**config.mk**
```make
export PLATFORM = asap7
export DESIGN_NAME = pc_sequencer
export DESIGN_NICKNAME = d
export VERILOG_FILES = /design/src/rtl/pc_sequencer.sv
export SDC_FILE = /design/constraint.sdc
export NUM_CORES = 1
export LEC_CHECK = 0
export BUFFER_PORTS_ARGS = -buffer_cell BUFx2_ASAP7_75t_R
export CAP_MARGIN = 10
export CORE_MARGIN = 1
export CORE_UTILIZATION = 54
export CORNER = WC
export CTS_CLUSTER_SIZE = 8
export DETAILED_ROUTE_END_ITERATION = 10
export PLACE_DENSITY_LB_ADDON = 0.08
export SYNTH_ARGS = -nofsm -noshare
export SYNTH_HDL_FRONTEND = slang
export SYNTH_SLANG_ARGS = --single-unit
```
**constraint.sdc**
```tcl
# times in ps, capacitances in fF
create_clock -name clk -period 900 [get_ports clk]
set_input_delay 45 -clock clk [delete_from_list [all_inputs] [get_ports clk]]
set_output_delay 45 -clock clk [all_outputs]
set_load 3 [all_outputs]
```
**src/rtl/pc_sequencer.sv**
```systemverilog
// rtl/pc_sequencer.sv - multicycle MIPS PC sequencer (FETCH/DECODE/UPDATE), optional target check under PC_ALIGN_CHECK_EN
module pc_sequencer #(
    parameter logic [31:0] RESET_VECTOR  = 32'h0000_0000,
    parameter int unsigned FETCH_TIMEOUT = 16
) (
    input  logic        clk,
    input  logic        reset_n,
    input  logic        fetch_ack,
    input  logic        dec_valid,
    input  logic        is_branch,
    input  logic        branch_taken,
    input  logic        is_jump,
    input  logic        is_jr,
    input  logic        exc_req,
    input  logic [31:0] pc_next,
    output logic [2:0]  pc_source,
    output logic [31:0] pc,
    output logic        pc_write,
    output logic        fetch_req,
    output logic [31:0] epc,
    output logic [1:0]  exc_cause
);
    localparam int CW = (FETCH_TIMEOUT > 1) ? $clog2(FETCH_TIMEOUT) : 1;
    localparam logic [CW-1:0] CNT_LAST = CW'(FETCH_TIMEOUT - 1);
    localparam bit TIMEOUT_EN = (FETCH_TIMEOUT != 0);

    localparam logic [2:0] SRC_SEQ  = 3'd0;
    localparam logic [2:0] SRC_BR   = 3'd1;
    localparam logic [2:0] SRC_JMP  = 3'd2;
    localparam logic [2:0] SRC_REG  = 3'd3;
    localparam logic [2:0] SRC_EXC  = 3'd4;

    localparam logic [1:0] CAUSE_NONE    = 2'd0;
    localparam logic [1:0] CAUSE_INSTR   = 2'd1;
    localparam logic [1:0] CAUSE_ALIGN   = 2'd2;
    localparam logic [1:0] CAUSE_TIMEOUT = 2'd3;

    typedef enum logic [1:0] {
        ST_FETCH  = 2'd0,
        ST_DECODE = 2'd1,
        ST_UPDATE = 2'd2
    } state_t;

    state_t        state_q;
    logic [CW-1:0] cnt_q;
    logic [31:0]   pc_q;
    logic [31:0]   epc_q;
    logic [2:0]    src_q;
    logic [1:0]    cause_q;

    always_ff @(posedge clk) begin
        if (!reset_n) begin
            state_q <= ST_FETCH;
            cnt_q   <= '0;
            pc_q    <= RESET_VECTOR;
            epc_q   <= '0;
            src_q   <= SRC_SEQ;
            cause_q <= CAUSE_NONE;
        end else begin
            case (state_q)
                ST_FETCH: begin
                    // An ack arriving on the last allowed cycle still wins over the timeout.
                    if (fetch_ack) begin
                        cnt_q   <= '0;
                        state_q <= ST_DECODE;
                    end else if (TIMEOUT_EN && cnt_q == CNT_LAST) begin
                        cnt_q   <= '0;
                        src_q   <= SRC_EXC;
                        epc_q   <= pc_q;
                        cause_q <= CAUSE_TIMEOUT;
                        state_q <= ST_UPDATE;
                    end else begin
                        cnt_q <= cnt_q + CW'(1);
                    end
                end
                ST_DECODE: begin
                    if (dec_valid) begin
                        if (exc_req) begin
                            src_q   <= SRC_EXC;
                            epc_q   <= pc_q;
                            cause_q <= CAUSE_INSTR;
                        end else if (is_jr) begin
                            src_q <= SRC_REG;
                        end else if (is_jump) begin
                            src_q <= SRC_JMP;
                        end else if (is_branch && branch_taken) begin
                            src_q <= SRC_BR;
                        end else begin
                            src_q <= SRC_SEQ;
                        end
                        state_q <= ST_UPDATE;
                    end
                end
                ST_UPDATE: begin
`ifdef PC_ALIGN_CHECK_EN
                    // Exception-vector loads skip the check so a bad vector cannot recurse.
                    if (src_q != SRC_EXC && pc_next[1:0] != 2'b00) begin
                        epc_q   <= pc_q;
                        cause_q <= CAUSE_ALIGN;
                        src_q   <= SRC_EXC;
                    end else begin
                        pc_q    <= pc_next;
                        state_q <= ST_FETCH;
                    end
`else
                    pc_q    <= pc_next;
                    state_q <= ST_FETCH;
`endif
                end
                default: state_q <= ST_FETCH;
            endcase
        end
    end

    assign fetch_req = (state_q == ST_FETCH) & reset_n;
    assign pc_write  = (state_q == ST_UPDATE);
    assign pc_source = src_q;
    assign pc        = pc_q;
    assign epc       = epc_q;
    assign exc_cause = cause_q;

endmodule

```
==> impl_summary.txt, run 1 <==
----------------------------------------------------
[Run status]
  Status ... completed

[Route]
  Average wire per standard cell ... 1.628 um
  Initial DRC Count ... 151
  Total via count in the routed design ... 3489
  Residual DRC count ... 0
  Total wire length ... 910 um
  Routed length on M3 ... 405 um
  Number of detailed-route iterations in the first pass ... 4
  M2 WL ... 363 um
  Routed Antenna Nets ... 0
  Total M4 wirelength after detailed routing ... 97 um
  Via-per-instance ratio ... 6.242

[Clocking]
  CTS Root Buffer Type ... BUFx2_ASAP7_75t_R
  Number of levels in the clock H-tree ... 3
  Clock tree from TritonCTS ... built
  CTS buffer count ... 9
  Skew-Pair Late Insertion Delay ... 97 ps
  Post-CTS clock slew at the launch and capture registers of the worst setup and hold paths ... 59 ps
  Number of clock sinks seen by CTS ... 75
  Largest buffer count on any clock path ... 2

[Yosys]
  Yosys top cell area share ... 0.4291
  Area leader, netlist ... DFFHQNx1_ASAP7_75t_R
  Synthesized area per cell ... 0.1219 um^2
  Synthesized netlist cell count ... 418
  Cell types with the largest area share after synthesis ... DFFHQNx1_ASAP7_75t_R, OA211x2_ASAP7_75t_R, BUFx2_ASAP7_75t_R
  Async SR Flop Fraction ... 0
  Synthesized netlist net count ... 459
  Top cells by count, synth ... INVx1_ASAP7_75t_R, DFFHQNx1_ASAP7_75t_R, OA211x2_ASAP7_75t_R, BUFx2_ASAP7_75t_R, AO21x1_ASAP7_75t_R
  Cell with the most instances after synthesis ... INVx1_ASAP7_75t_R
  Number of storage elements in the synthesis netlist ... 75
  Share of the yosys chip area belonging to registers ... 0.4291
  Combined area of all synthesized cells ... 50.97 um^2
  Synthesis warning total ... 1
  Cell variety after synth ... 20
  Most common flop cell mapped by yosys ... DFFHQNx1_ASAP7_75t_R

[Worst hold path]
  Hold path startpoint ... dec_valid
  Class of the most critical hold timing path ... in -> reg
  Worst Hold Depth ... 4
  Hold EP ... state_q[0]

[Critical path]
  Critical path endpoint category ... output port
  Nature of the critical path startpoint ... register
  Worst path required time ... 855 ps
  FF-to-FF End ... epc[21]
  Setup slack, reg-to-reg ... 308 ps
  Critical path start-end classification ... reg -> out
  Worst flop-to-flop path startpoint ... state_q[0]
  Maximum fanout encountered on the critical timing path ... 31
  Number of cell instances on the worst register-to-register path ... 6
  Endpoint arrival time on the critical path ... 584 ps

[STA]
  Pins over their slew limit ... 0
  Pin slew with the least headroom to its limit ... 238.2 ps
  Hold violation total from the final report ... 0
  Worst Hold Slack ... 10.11 ps
  Count of final setup violators ... 0
  Sum of negative setup slack ... 0 ps
  Post-route fraction of the period consumed by the critical path ... 0.6992
  Time the final worst path needs with I/O delays and setup ... 629.2 ps
  Rel. slew slack ... 0.2556
  Peak clock frequency supported by timing ... 1.589 GHz
  Worst Skew ... 10.39 ps
  RSZ-0062 raised after global routing ... no

[Power and ir drop]
  Max VDD drop ... 1.236 mV
  Power per Cell Area ... 3244 nW/um^2
  Leakage power of the design ... 776.6 nW

[Cells and area]
  Synthesis-to-layout area growth ... 12.81%
  Diode count ... 0
  Share of layout cells above drive strength 1 ... 0.5297
  Number of nets at the end of the flow ... 525

[Floorplanning]
  Width of the die ... 11.72 um
  Total Die Area ... 137.2 um^2
  DIE HEIGHT ... 11.72 um
  Number of standard-cell rows in the floorplan ... 35
  Starting Density ... 0.5580
  Number of ports placed on the die boundary ... 112
  Floorplan core area ... 91.34 um^2

[GRT]
  Largest net degree at the start of global routing ... 47
  Tot GR Track Use ... 0.08166
  Via count of the first global-routing pass ... 3288
  Wire length of the first global-routing pass ... 1459 um
  Total overflow reported by the global router ... 0

[Place]
  Post-detailed-placement half-perimeter wirelength ... 638.9 um
  Gpl congestion ... 0.5248
  Port bufs ... 111

[Job]
  Max cap viols ... 0

----------------------------------------------------
[critical path, stage by stage, from the launching register on]
cell and delay, ps:
DFFHQNx2_ASAP7_75t_R 150, BUFx2_ASAP7_75t_R 99, NAND2x1_ASAP7_75t_R 47, BUFx2_ASAP7_75t_R 104, INVx1_ASAP7_75t_R 33, BUFx2_ASAP7_75t_R 45
[routing by layer]
metal	up-vias	track usage	share of wire
M7	-	0	0
M6	0	0	0
M5	0	0.03408	0.047
M4	63	0.03557	0.11
M3	227	0.1501	0.45
M2	1783	0.1831	0.40
M1	1416	-	-
[worst max path at each step]
stage	start	end	slack, ps
2_1_floorplan	cnt_q[0]	epc[14]	491
3_3_place_gp	state_q[0]	epc[21]	333
3_5_place_dp	state_q[0]	epc[21]	323
4_1_cts	state_q[0]	pc_write	275
5_1_grt	state_q[0]	pc_write	246
6_report	state_q[0]	pc_write	271
[flip-flops by register name (all words and copies together) (netlist names)]
register,cells
exc_cause,2
cnt_q,4
state_q,2
epc,32
pc_source,3
pc,32
[where the power goes]
group | internal [W] | switching, W
Combinational | 0.0000196 | 0.0000198
Sequential | 0.0000862 | 0.00000296
Clock | 0.0000293 | 0.0000278
[through the flow]
stage          area (um^2)  instances  total power [W]    util  worst slack [ps]
2_1_floorplan        50.97        418        0.0001284       -             490.9
3_3_place_gp         53.17        511        0.0001308  0.5821             333.3
3_5_place_dp         53.17        511        0.0001310  0.5821             322.7
4_1_cts              57.50        559        0.0001876  0.6295             274.8
5_1_grt              57.50        559        0.0001921  0.6295             246.2
6_report             57.50        559        0.0001865  0.6295             270.8
[what timing repair did]
| action | CTS | global route |
|---|---|---|
| hold endpoints to repair | 32 | 0 |
| hold buffers | 32 | 0 |
| setup buffers | 0 | 0 |
| resized for setup | 0 | 0 |
[cell usage in the layout, fill, tap and decap left out, drive strengths merged]
cell type and n:
OR2 12, AO32 1, OAI21 3, AND2 4, OR3 1, AOI21 1, DFFHQN 75, NOR2 9
BUF 160, OA211 70, AO21 34, OA21 7, AND3 8, INV 81, NAND2 23
[layout make-up]
cell class,count,area [um^2]
clock buffers,13,1.720
inverters,78,3.426
repair buffers,147,10.72
well taps,70,2.041
flip-flops and latches,75,21.88
fillers,462,33.84
clock inverters,3,0.2770
multi-input cells,173,17.44
[kinds of logic (layout without fill, tap and decap cells)]
| group | after synthesis | in the layout | synth area share |
|---|---|---|---|
| buf+inv | 170 | 241 | 0.2288 |
| simple gates | 57 | 57 | 0.09811 |
| flops | 75 | 75 | 0.4291 |
| compound gates | 116 | 116 | 0.2440 |
Note: power is estimated with default switching activity, not from simulation.
==> inputs of run 2 (changes only) <==
--- a/config.mk
+++ b/config.mk
@@ -8,7 +8,7 @@
 export BUFFER_PORTS_ARGS = -buffer_cell BUFx2_ASAP7_75t_R
 export CAP_MARGIN = 10
 export CORE_MARGIN = 1
-export CORE_UTILIZATION = 54
+export CORE_UTILIZATION = 48
 export CORNER = WC
 export CTS_CLUSTER_SIZE = 8
 export DETAILED_ROUTE_END_ITERATION = 10
==> constraint.sdc (replaced) <==
# times in ps, capacitances in fF
create_clock -name clk -period 535 [get_ports clk]
set_input_delay 26.75 -clock clk [delete_from_list [all_inputs] [get_ports clk]]
set_output_delay 26.75 -clock clk [all_outputs]
set_load 3 [all_outputs]
==> impl_summary.txt, run 2 (synthesis results as in run 1) <==
----------------------------------------------------
[Power and ir drop]
  Total chip power ... 0.0003262 W (was 0.0001865 W)
  Leakage power of the design ... 830.9 nW (was 776.6 nW)
  Cell internal pwr ... 0.0002410 W (was 0.0001352 W)
  Fraction of power spent switching nets ... 0.2586 (was 0.2712)
  Flop pwr share ... 0.460 (was 0.479)
  Clock share of power ... 0.320 (was 0.307)
  Psw ... 0.00008433 W (was 0.00005059 W)
  Combinational Power Share ... 0.220 (was 0.214)
  Power per Cell Area ... 5343 nW/um^2 (was 3244 nW/um^2)
  Max VDD drop ... 1.931 mV (was 1.236 mV)

[Critical path]
  Endpoint arrival time on the critical path ... 477 ps (was 584 ps)
  Setup slack, reg-to-reg ... 98 ps (was 308 ps)
  Critical path endpoint category ... output port (unchanged)
  Worst path required time ... 508 ps (was 855 ps)
  Worst flop-to-flop path startpoint ... cnt_q[0] (was state_q[0])
  Nature of the critical path startpoint ... register (unchanged)
  FF-to-FF End ... epc[31] (was epc[21])
  Critical path start-end classification ... reg -> out (unchanged)
  Number of cell instances on the worst register-to-register path ... 6 (unchanged)
  Maximum fanout encountered on the critical timing path ... 19 (was 31)

[Floorplanning]
  Starting Density ... 0.4973 (was 0.5580)
  Width of the die ... 12.30 um (was 11.72 um)
  Floorplan core area ... 102.5 um^2 (was 91.34 um^2)
  Total Die Area ... 151.4 um^2 (was 137.2 um^2)
  Number of standard-cell rows in the floorplan ... 37 (was 35)
  DIE HEIGHT ... 12.30 um (was 11.72 um)
  Number of ports placed on the die boundary ... 112 (unchanged)

[STA]
  RSZ-0062 raised after global routing ... no (unchanged)
  Post-route fraction of the period consumed by the critical path ... 0.9418
  Pin slew with the least headroom to its limit ... 191.8 ps (was 238.2 ps)
  Worst Skew ... 8.518 ps (was 10.39 ps)
  Rel. slew slack ... 0.4005 (was 0.2556)
  Count of final setup violators ... 0 (unchanged)
  Sum of negative setup slack ... 0 ps (unchanged)
  Pins over their slew limit ... 0 (unchanged)
  Time the final worst path needs with I/O delays and setup ... 503.9 ps
  Hold violation total from the final report ... 0 (unchanged)
  Peak clock frequency supported by timing ... 1.985 GHz

[Place]
  Port bufs ... 111 (unchanged)
  Gpl congestion ... 0.5361 (was 0.5248)
  Post-detailed-placement half-perimeter wirelength ... 682.7 um (was 638.9 um)

[Clocking]
  Number of clock sinks seen by CTS ... 75 (unchanged)
  Post-CTS setup-driven buffer insertion count ... 0 (unchanged)
  CTS Root Buffer Type ... BUFx2_ASAP7_75t_R (unchanged)
  CTS buffer count ... 9 (unchanged)
  Post-CTS clock slew at the launch and capture registers of the worst setup and hold paths ... 55 ps (was 59 ps)
  Largest buffer count on any clock path ... 2 (unchanged)
  Number of levels in the clock H-tree ... 3 (unchanged)
  Clock tree from TritonCTS ... built (unchanged)
  Skew-Pair Late Insertion Delay ... 96 ps (was 97 ps)

[Route]
  Total via count in the routed design ... 3703 (was 3489)
  Routed Antenna Nets ... 0 (unchanged)
  Total wire length ... 1001 um (was 910 um)
  Average wire per standard cell ... 1.655 um (was 1.628 um)
  Initial DRC Count ... 141 (was 151)
  Via-per-instance ratio ... 6.121 (was 6.242)
  Number of detailed-route iterations in the first pass ... 4 (unchanged)
  Residual DRC count ... 0 (unchanged)

[Cells and area]
  Share of layout cells above drive strength 1 ... 0.5687 (was 0.5297)
  Top library cells by usage in the layout, fill and taps aside ... BUFx2_ASAP7_75t_R, INVx1_ASAP7_75t_R, DFFHQNx1_ASAP7_75t_R (unchanged)
  Number of nets at the end of the flow ... 567 (was 525)
  Diode count ... 0 (unchanged)
  Most common cell after layout, fill and taps aside ... BUFx2_ASAP7_75t_R (unchanged)
  Synthesis-to-layout area growth ... 19.76% (was 12.81%)

[Worst hold path]
  Hold path startpoint ... dec_valid (unchanged)
  Class of the most critical hold timing path ... in -> reg (unchanged)
  Hold EP ... state_q[0] (unchanged)
  Worst Hold Depth ... 5 (was 4)

[Job]
  Max cap viols ... 0 (unchanged)

[Run status]
  Status ... completed (unchanged)

[GRT]
  Largest net degree at the start of global routing ... 41 (was 47)
  Tot GR Track Use ... 0.08257 (was 0.08166)
  Via count of the first global-routing pass ... 3573 (was 3288)
  Total overflow reported by the global router ... 0 (unchanged)
  Wire length of the first global-routing pass ... 1623 um (was 1459 um)

----------------------------------------------------
[run 2: changes by cell type in the layout (fill, tap and decap cells not counted), sizes merged]
cell and change:
BUF +45, INV -3
[run 2: how the worst max path moves through the flow]
stage                           from  endpoint  slack (ps)  cells after the start
final                     state_q[0]  pc_write          31                      5
after CTS                 state_q[0]  pc_write           8                      5
after global placement    state_q[0]     pc[3]          99                      4
after floorplan             cnt_q[0]   epc[14]         126                      8
after detailed placement  state_q[0]    pc[11]         102                      4
after global routing      state_q[0]  pc_write           4                      5
[run 2: routing by layer]
metal  vias up  wire (um)  global-route usage
M1        1500          -                   -
M2        1915        401              0.1771
M3         222        453              0.1600
M4          66         94             0.03616
M5           0         52             0.03244
M6           0          0                   0
M7           -          0                   0
[run 2: power groups by stage]
stage                     Clock, W  Combinational, W  Sequential (W)
after floorplan                  0         0.0000604        0.000155
after global routing      0.000110         0.0000757        0.000151
after global placement           0         0.0000650        0.000156
after CTS                 0.000106         0.0000716        0.000150
final                     0.000104         0.0000718        0.000150
after detailed placement         0         0.0000652        0.000156
[run 2: cell type report]
cell class                 instances  area (um^2)
tap                               74        2.158
timing repair buffer             189        13.89
clock buffer                      16        2.187
sequential                        75        21.88
fill                             574        41.45
multi-input combinational        173        17.50
inverter                          78        3.426
[run 2: worst max-delay path, stage by stage, from the launching register on]
cell                  delay [ps]
DFFHQNx2_ASAP7_75t_R         129
BUFx2_ASAP7_75t_R             82
NAND2x2_ASAP7_75t_R           48
BUFx2_ASAP7_75t_R             61
INVx1_ASAP7_75t_R             20
BUFx2_ASAP7_75t_R             38
[run 2: per-stage QoR]
stage,utilization,cells,worst slack [ps],hold slack [ps],cell area (um^2)
after floorplan,-,418,125.9,72.77,50.97
after global placement,0.5246,520,99.00,82.52,53.77
after detailed placement,0.5246,520,102.2,82.91,53.77
after CTS,0.5922,601,8.371,0.6523,60.70
after global routing,0.5956,605,4.054,7.455,61.05
final,0.5956,605,31.14,13.44,61.05
[run 2: repair_timing]
item	4_1_cts	5_1_grt
gates resized for setup	0	1
hold endpoints to repair	33	6
hold buffers	65	4
setup endpoints to repair	0	1
==> inputs of run 3 (changes only) <==
--- a/config.mk
+++ b/config.mk
@@ -8,9 +8,9 @@
 export BUFFER_PORTS_ARGS = -buffer_cell BUFx2_ASAP7_75t_R
 export CAP_MARGIN = 10
 export CORE_MARGIN = 1
-export CORE_UTILIZATION = 48
+export CORE_UTILIZATION = 49
 export CORNER = WC
-export CTS_CLUSTER_SIZE = 8
+export CTS_BUF_LIST = BUFx2_ASAP7_75t_R
 export DETAILED_ROUTE_END_ITERATION = 10
 export PLACE_DENSITY_LB_ADDON = 0.08
 export SYNTH_ARGS = -nofsm -noshare
==> impl_summary.txt, run 3 (synthesis results as in run 1) <==
----------------------------------------------------
[Place]
  Port bufs ... 111 (unchanged)
  Post-detailed-placement half-perimeter wirelength ... 658.9 um (was 682.7 um)
  DP Worst Slack ... 80.62 ps (was 102.2 ps)
  Gpl congestion ... 0.5277 (was 0.5361)
  Placed insts ... 518 (was 520)

[Route]
  Average wire per standard cell ... 1.623 um (was 1.655 um)
  M2 WL ... 391 um (was 401 um)
  Initial DRC Count ... 81 (was 141)
  Via-per-instance ratio ... 5.975 (was 6.121)
  Total via count in the routed design ... 3609 (was 3703)
  Routed length on M3 ... 451 um (was 453 um)
  Residual DRC count ... 0 (unchanged)
  Routed Antenna Nets ... 0 (unchanged)
  Total wire length ... 980 um (was 1001 um)
  Number of detailed-route iterations in the first pass ... 4 (unchanged)
  Total M4 wirelength after detailed routing ... 82 um (was 94 um)

[Cells and area]
  Synthesis-to-layout area growth ... 17.59% (was 19.76%)
  Diode count ... 0 (unchanged)
  Storage element area ... 21.88 um^2 (unchanged)
  Final Non-Filler Cells ... 604 (was 605)
  Number of nets at the end of the flow ... 566 (was 567)
  Share of layout cells above drive strength 1 ... 0.5679 (was 0.5687)
  Multi-input gate area in the final layout ... 17.50 um^2 (unchanged)
  Most common cell after layout, fill and taps aside ... BUFx2_ASAP7_75t_R (unchanged)
  FILL cells ... 575 (was 574)
  Top library cells by usage in the layout, fill and taps aside ... BUFx2_ASAP7_75t_R, INVx1_ASAP7_75t_R, DFFHQNx1_ASAP7_75t_R (unchanged)

[Clocking]
  CTS buffer count ... 9 (unchanged)
  Post-CTS clock slew at the launch and capture registers of the worst setup and hold paths ... 57 ps (was 55 ps)
  Skew-Pair Late Insertion Delay ... 98 ps (was 96 ps)
  Number of clock sinks seen by CTS ... 75 (unchanged)
  Number of levels in the clock H-tree ... 3 (unchanged)
  CTS Root Buffer Type ... BUFx2_ASAP7_75t_R (unchanged)
  Clock tree from TritonCTS ... built (unchanged)
  Largest buffer count on any clock path ... 2 (unchanged)

[STA]
  Post-route fraction of the period consumed by the critical path ... 0.9103 (was 0.9418)
  Pin slew with the least headroom to its limit ... 225.6 ps (was 191.8 ps)
  Hold violation total from the final report ... 0 (unchanged)
  Count of final setup violators ... 0 (unchanged)
  Worst Skew ... 10.63 ps (was 8.518 ps)
  Final setup margin ... 48.00 ps (was 31.14 ps)
  Rel. slew slack ... 0.2950 (was 0.4005)
  Sum of negative setup slack ... 0 ps (unchanged)
  RSZ-0062 raised after global routing ... no (unchanged)
  Peak clock frequency supported by timing ... 2.053 GHz (was 1.985 GHz)
  Time the final worst path needs with I/O delays and setup ... 487.0 ps (was 503.9 ps)
  Pins over their slew limit ... 0 (unchanged)

[GRT]
  Via count of the first global-routing pass ... 3461 (was 3573)
  Largest net degree at the start of global routing ... 50 (was 41)
  Tot GR Track Use ... 0.08311 (was 0.08257)
  Wire length of the first global-routing pass ... 1593 um (was 1623 um)
  Total overflow reported by the global router ... 0 (unchanged)

[Worst hold path]
  Hold path startpoint ... dec_valid (unchanged)
  Class of the most critical hold timing path ... in -> reg (unchanged)
  Hold EP ... state_q[0] (unchanged)
  Worst Hold Depth ... 5 (unchanged)

[Critical path]
  Number of cell instances on the worst register-to-register path ... 7 (was 6)
  Setup slack, reg-to-reg ... 52 ps (was 98 ps)
  Critical path start-end classification ... reg -> out (unchanged)
  Worst flop-to-flop path startpoint ... state_q[0] (was cnt_q[0])
  Maximum fanout encountered on the critical timing path ... 28 (was 19)
  Critical path endpoint category ... output port (unchanged)
  Endpoint arrival time on the critical path ... 460 ps (was 477 ps)
  Worst path required time ... 508 ps (about the same)
  Nature of the critical path startpoint ... register (unchanged)
  FF-to-FF End ... epc[1] (was epc[31])

[Power and ir drop]
  Total chip power ... 0.0002822 W (was 0.0003262 W)
  Leakage power of the design ... 803.2 nW (was 830.9 nW)
  Max VDD drop ... 1.876 mV (was 1.931 mV)
  Power per Cell Area ... 4709 nW/um^2 (was 5343 nW/um^2)

[Run status]
  Status ... completed (unchanged)

[Floorplanning]
  Floorplan core area ... 101.4 um^2 (was 102.5 um^2)
  Total Die Area ... 148.8 um^2 (was 151.4 um^2)
  DIE HEIGHT ... 12.20 um (was 12.30 um)
  Number of ports placed on the die boundary ... 112 (unchanged)
  Number of standard-cell rows in the floorplan ... 37 (unchanged)
  Starting Density ... 0.5026 (was 0.4973)
  Width of the die ... 12.20 um (was 12.30 um)

[Job]
  Max cap viols ... 0 (unchanged)

----------------------------------------------------
-- run 3: cell count changes in the layout (fill, tap and decap cells not counted), sizes merged --
cell  delta
BUF      -8
INV      +7
-- run 3: area by class of cell --
class | instances | share of cell area
clock buffer | 9 | 0.01095
inverter | 78 | 0.05716
sequential | 75 | 0.3651
multi-input combinational | 173 | 0.2919
timing repair buffer | 188 | 0.2316
clock inverter | 7 | 0.007297
tap | 74 | 0.03600
-- run 3: how the worst max path moves through the flow --
stage / from / end / slack, ps / cells past startpoint
after floorplan: cnt_q[0] / epc[14] / 126 / 8
after global routing: state_q[0] / pc_write / 22 / 5
after global placement: state_q[0] / epc[3] / 89 / 6
final: state_q[0] / pc_write / 48 / 5
after detailed placement: state_q[0] / epc[11] / 81 / 6
after CTS: state_q[0] / pc_write / 24 / 5
-- run 3: metrics by stage --
stage	cell area [um^2]	util	hold WS [ps]
3_5_place_dp	53.68	0.5293	82.86
2_1_floorplan	50.97	-	72.77
6_report	59.94	0.5910	11.17
4_1_cts	59.73	0.5890	2.939
3_3_place_gp	53.68	0.5293	82.62
5_1_grt	59.94	0.5910	3.802
-- run 3: worst max-delay path, cell delays in order, from the launching register on --
cell	delay (ps)
DFFHQNx2_ASAP7_75t_R	106
BUFx3_ASAP7_75t_R	69
NAND2x2_ASAP7_75t_R	46
BUFx5_ASAP7_75t_R	64
INVx1_ASAP7_75t_R	22
BUFx2_ASAP7_75t_R	39
-- run 3: routing by layer --
metal,track usage,vias up,share of wire
M1,-,1498,-
M2,0.1780,1827,0.40
M3,0.1607,210,0.46
M4,0.03368,74,0.084
M5,0.03648,0,0.055
M6,0,0,0
M7,0,-,0
-- run 3: timing repair --
action | 4_1_cts | 5_1_grt
endpoints found under the setup margin | 1 | 1
setup buffers | 1 | 0
resized for setup | 0 | 1
hold buffers | 67 | 2
pin swaps | 0 | 0
endpoints found under the hold margin | 35 | 2
-- run 3: report_power, final --
part	switching, W	total, W	internal (W)
logic	0.0000355	0.0000723	0.0000362
registers	0.00000408	0.000149	0.000145
clock network	0.0000441	0.0000606	0.0000165
total	0.0000837	0.000282	0.000198
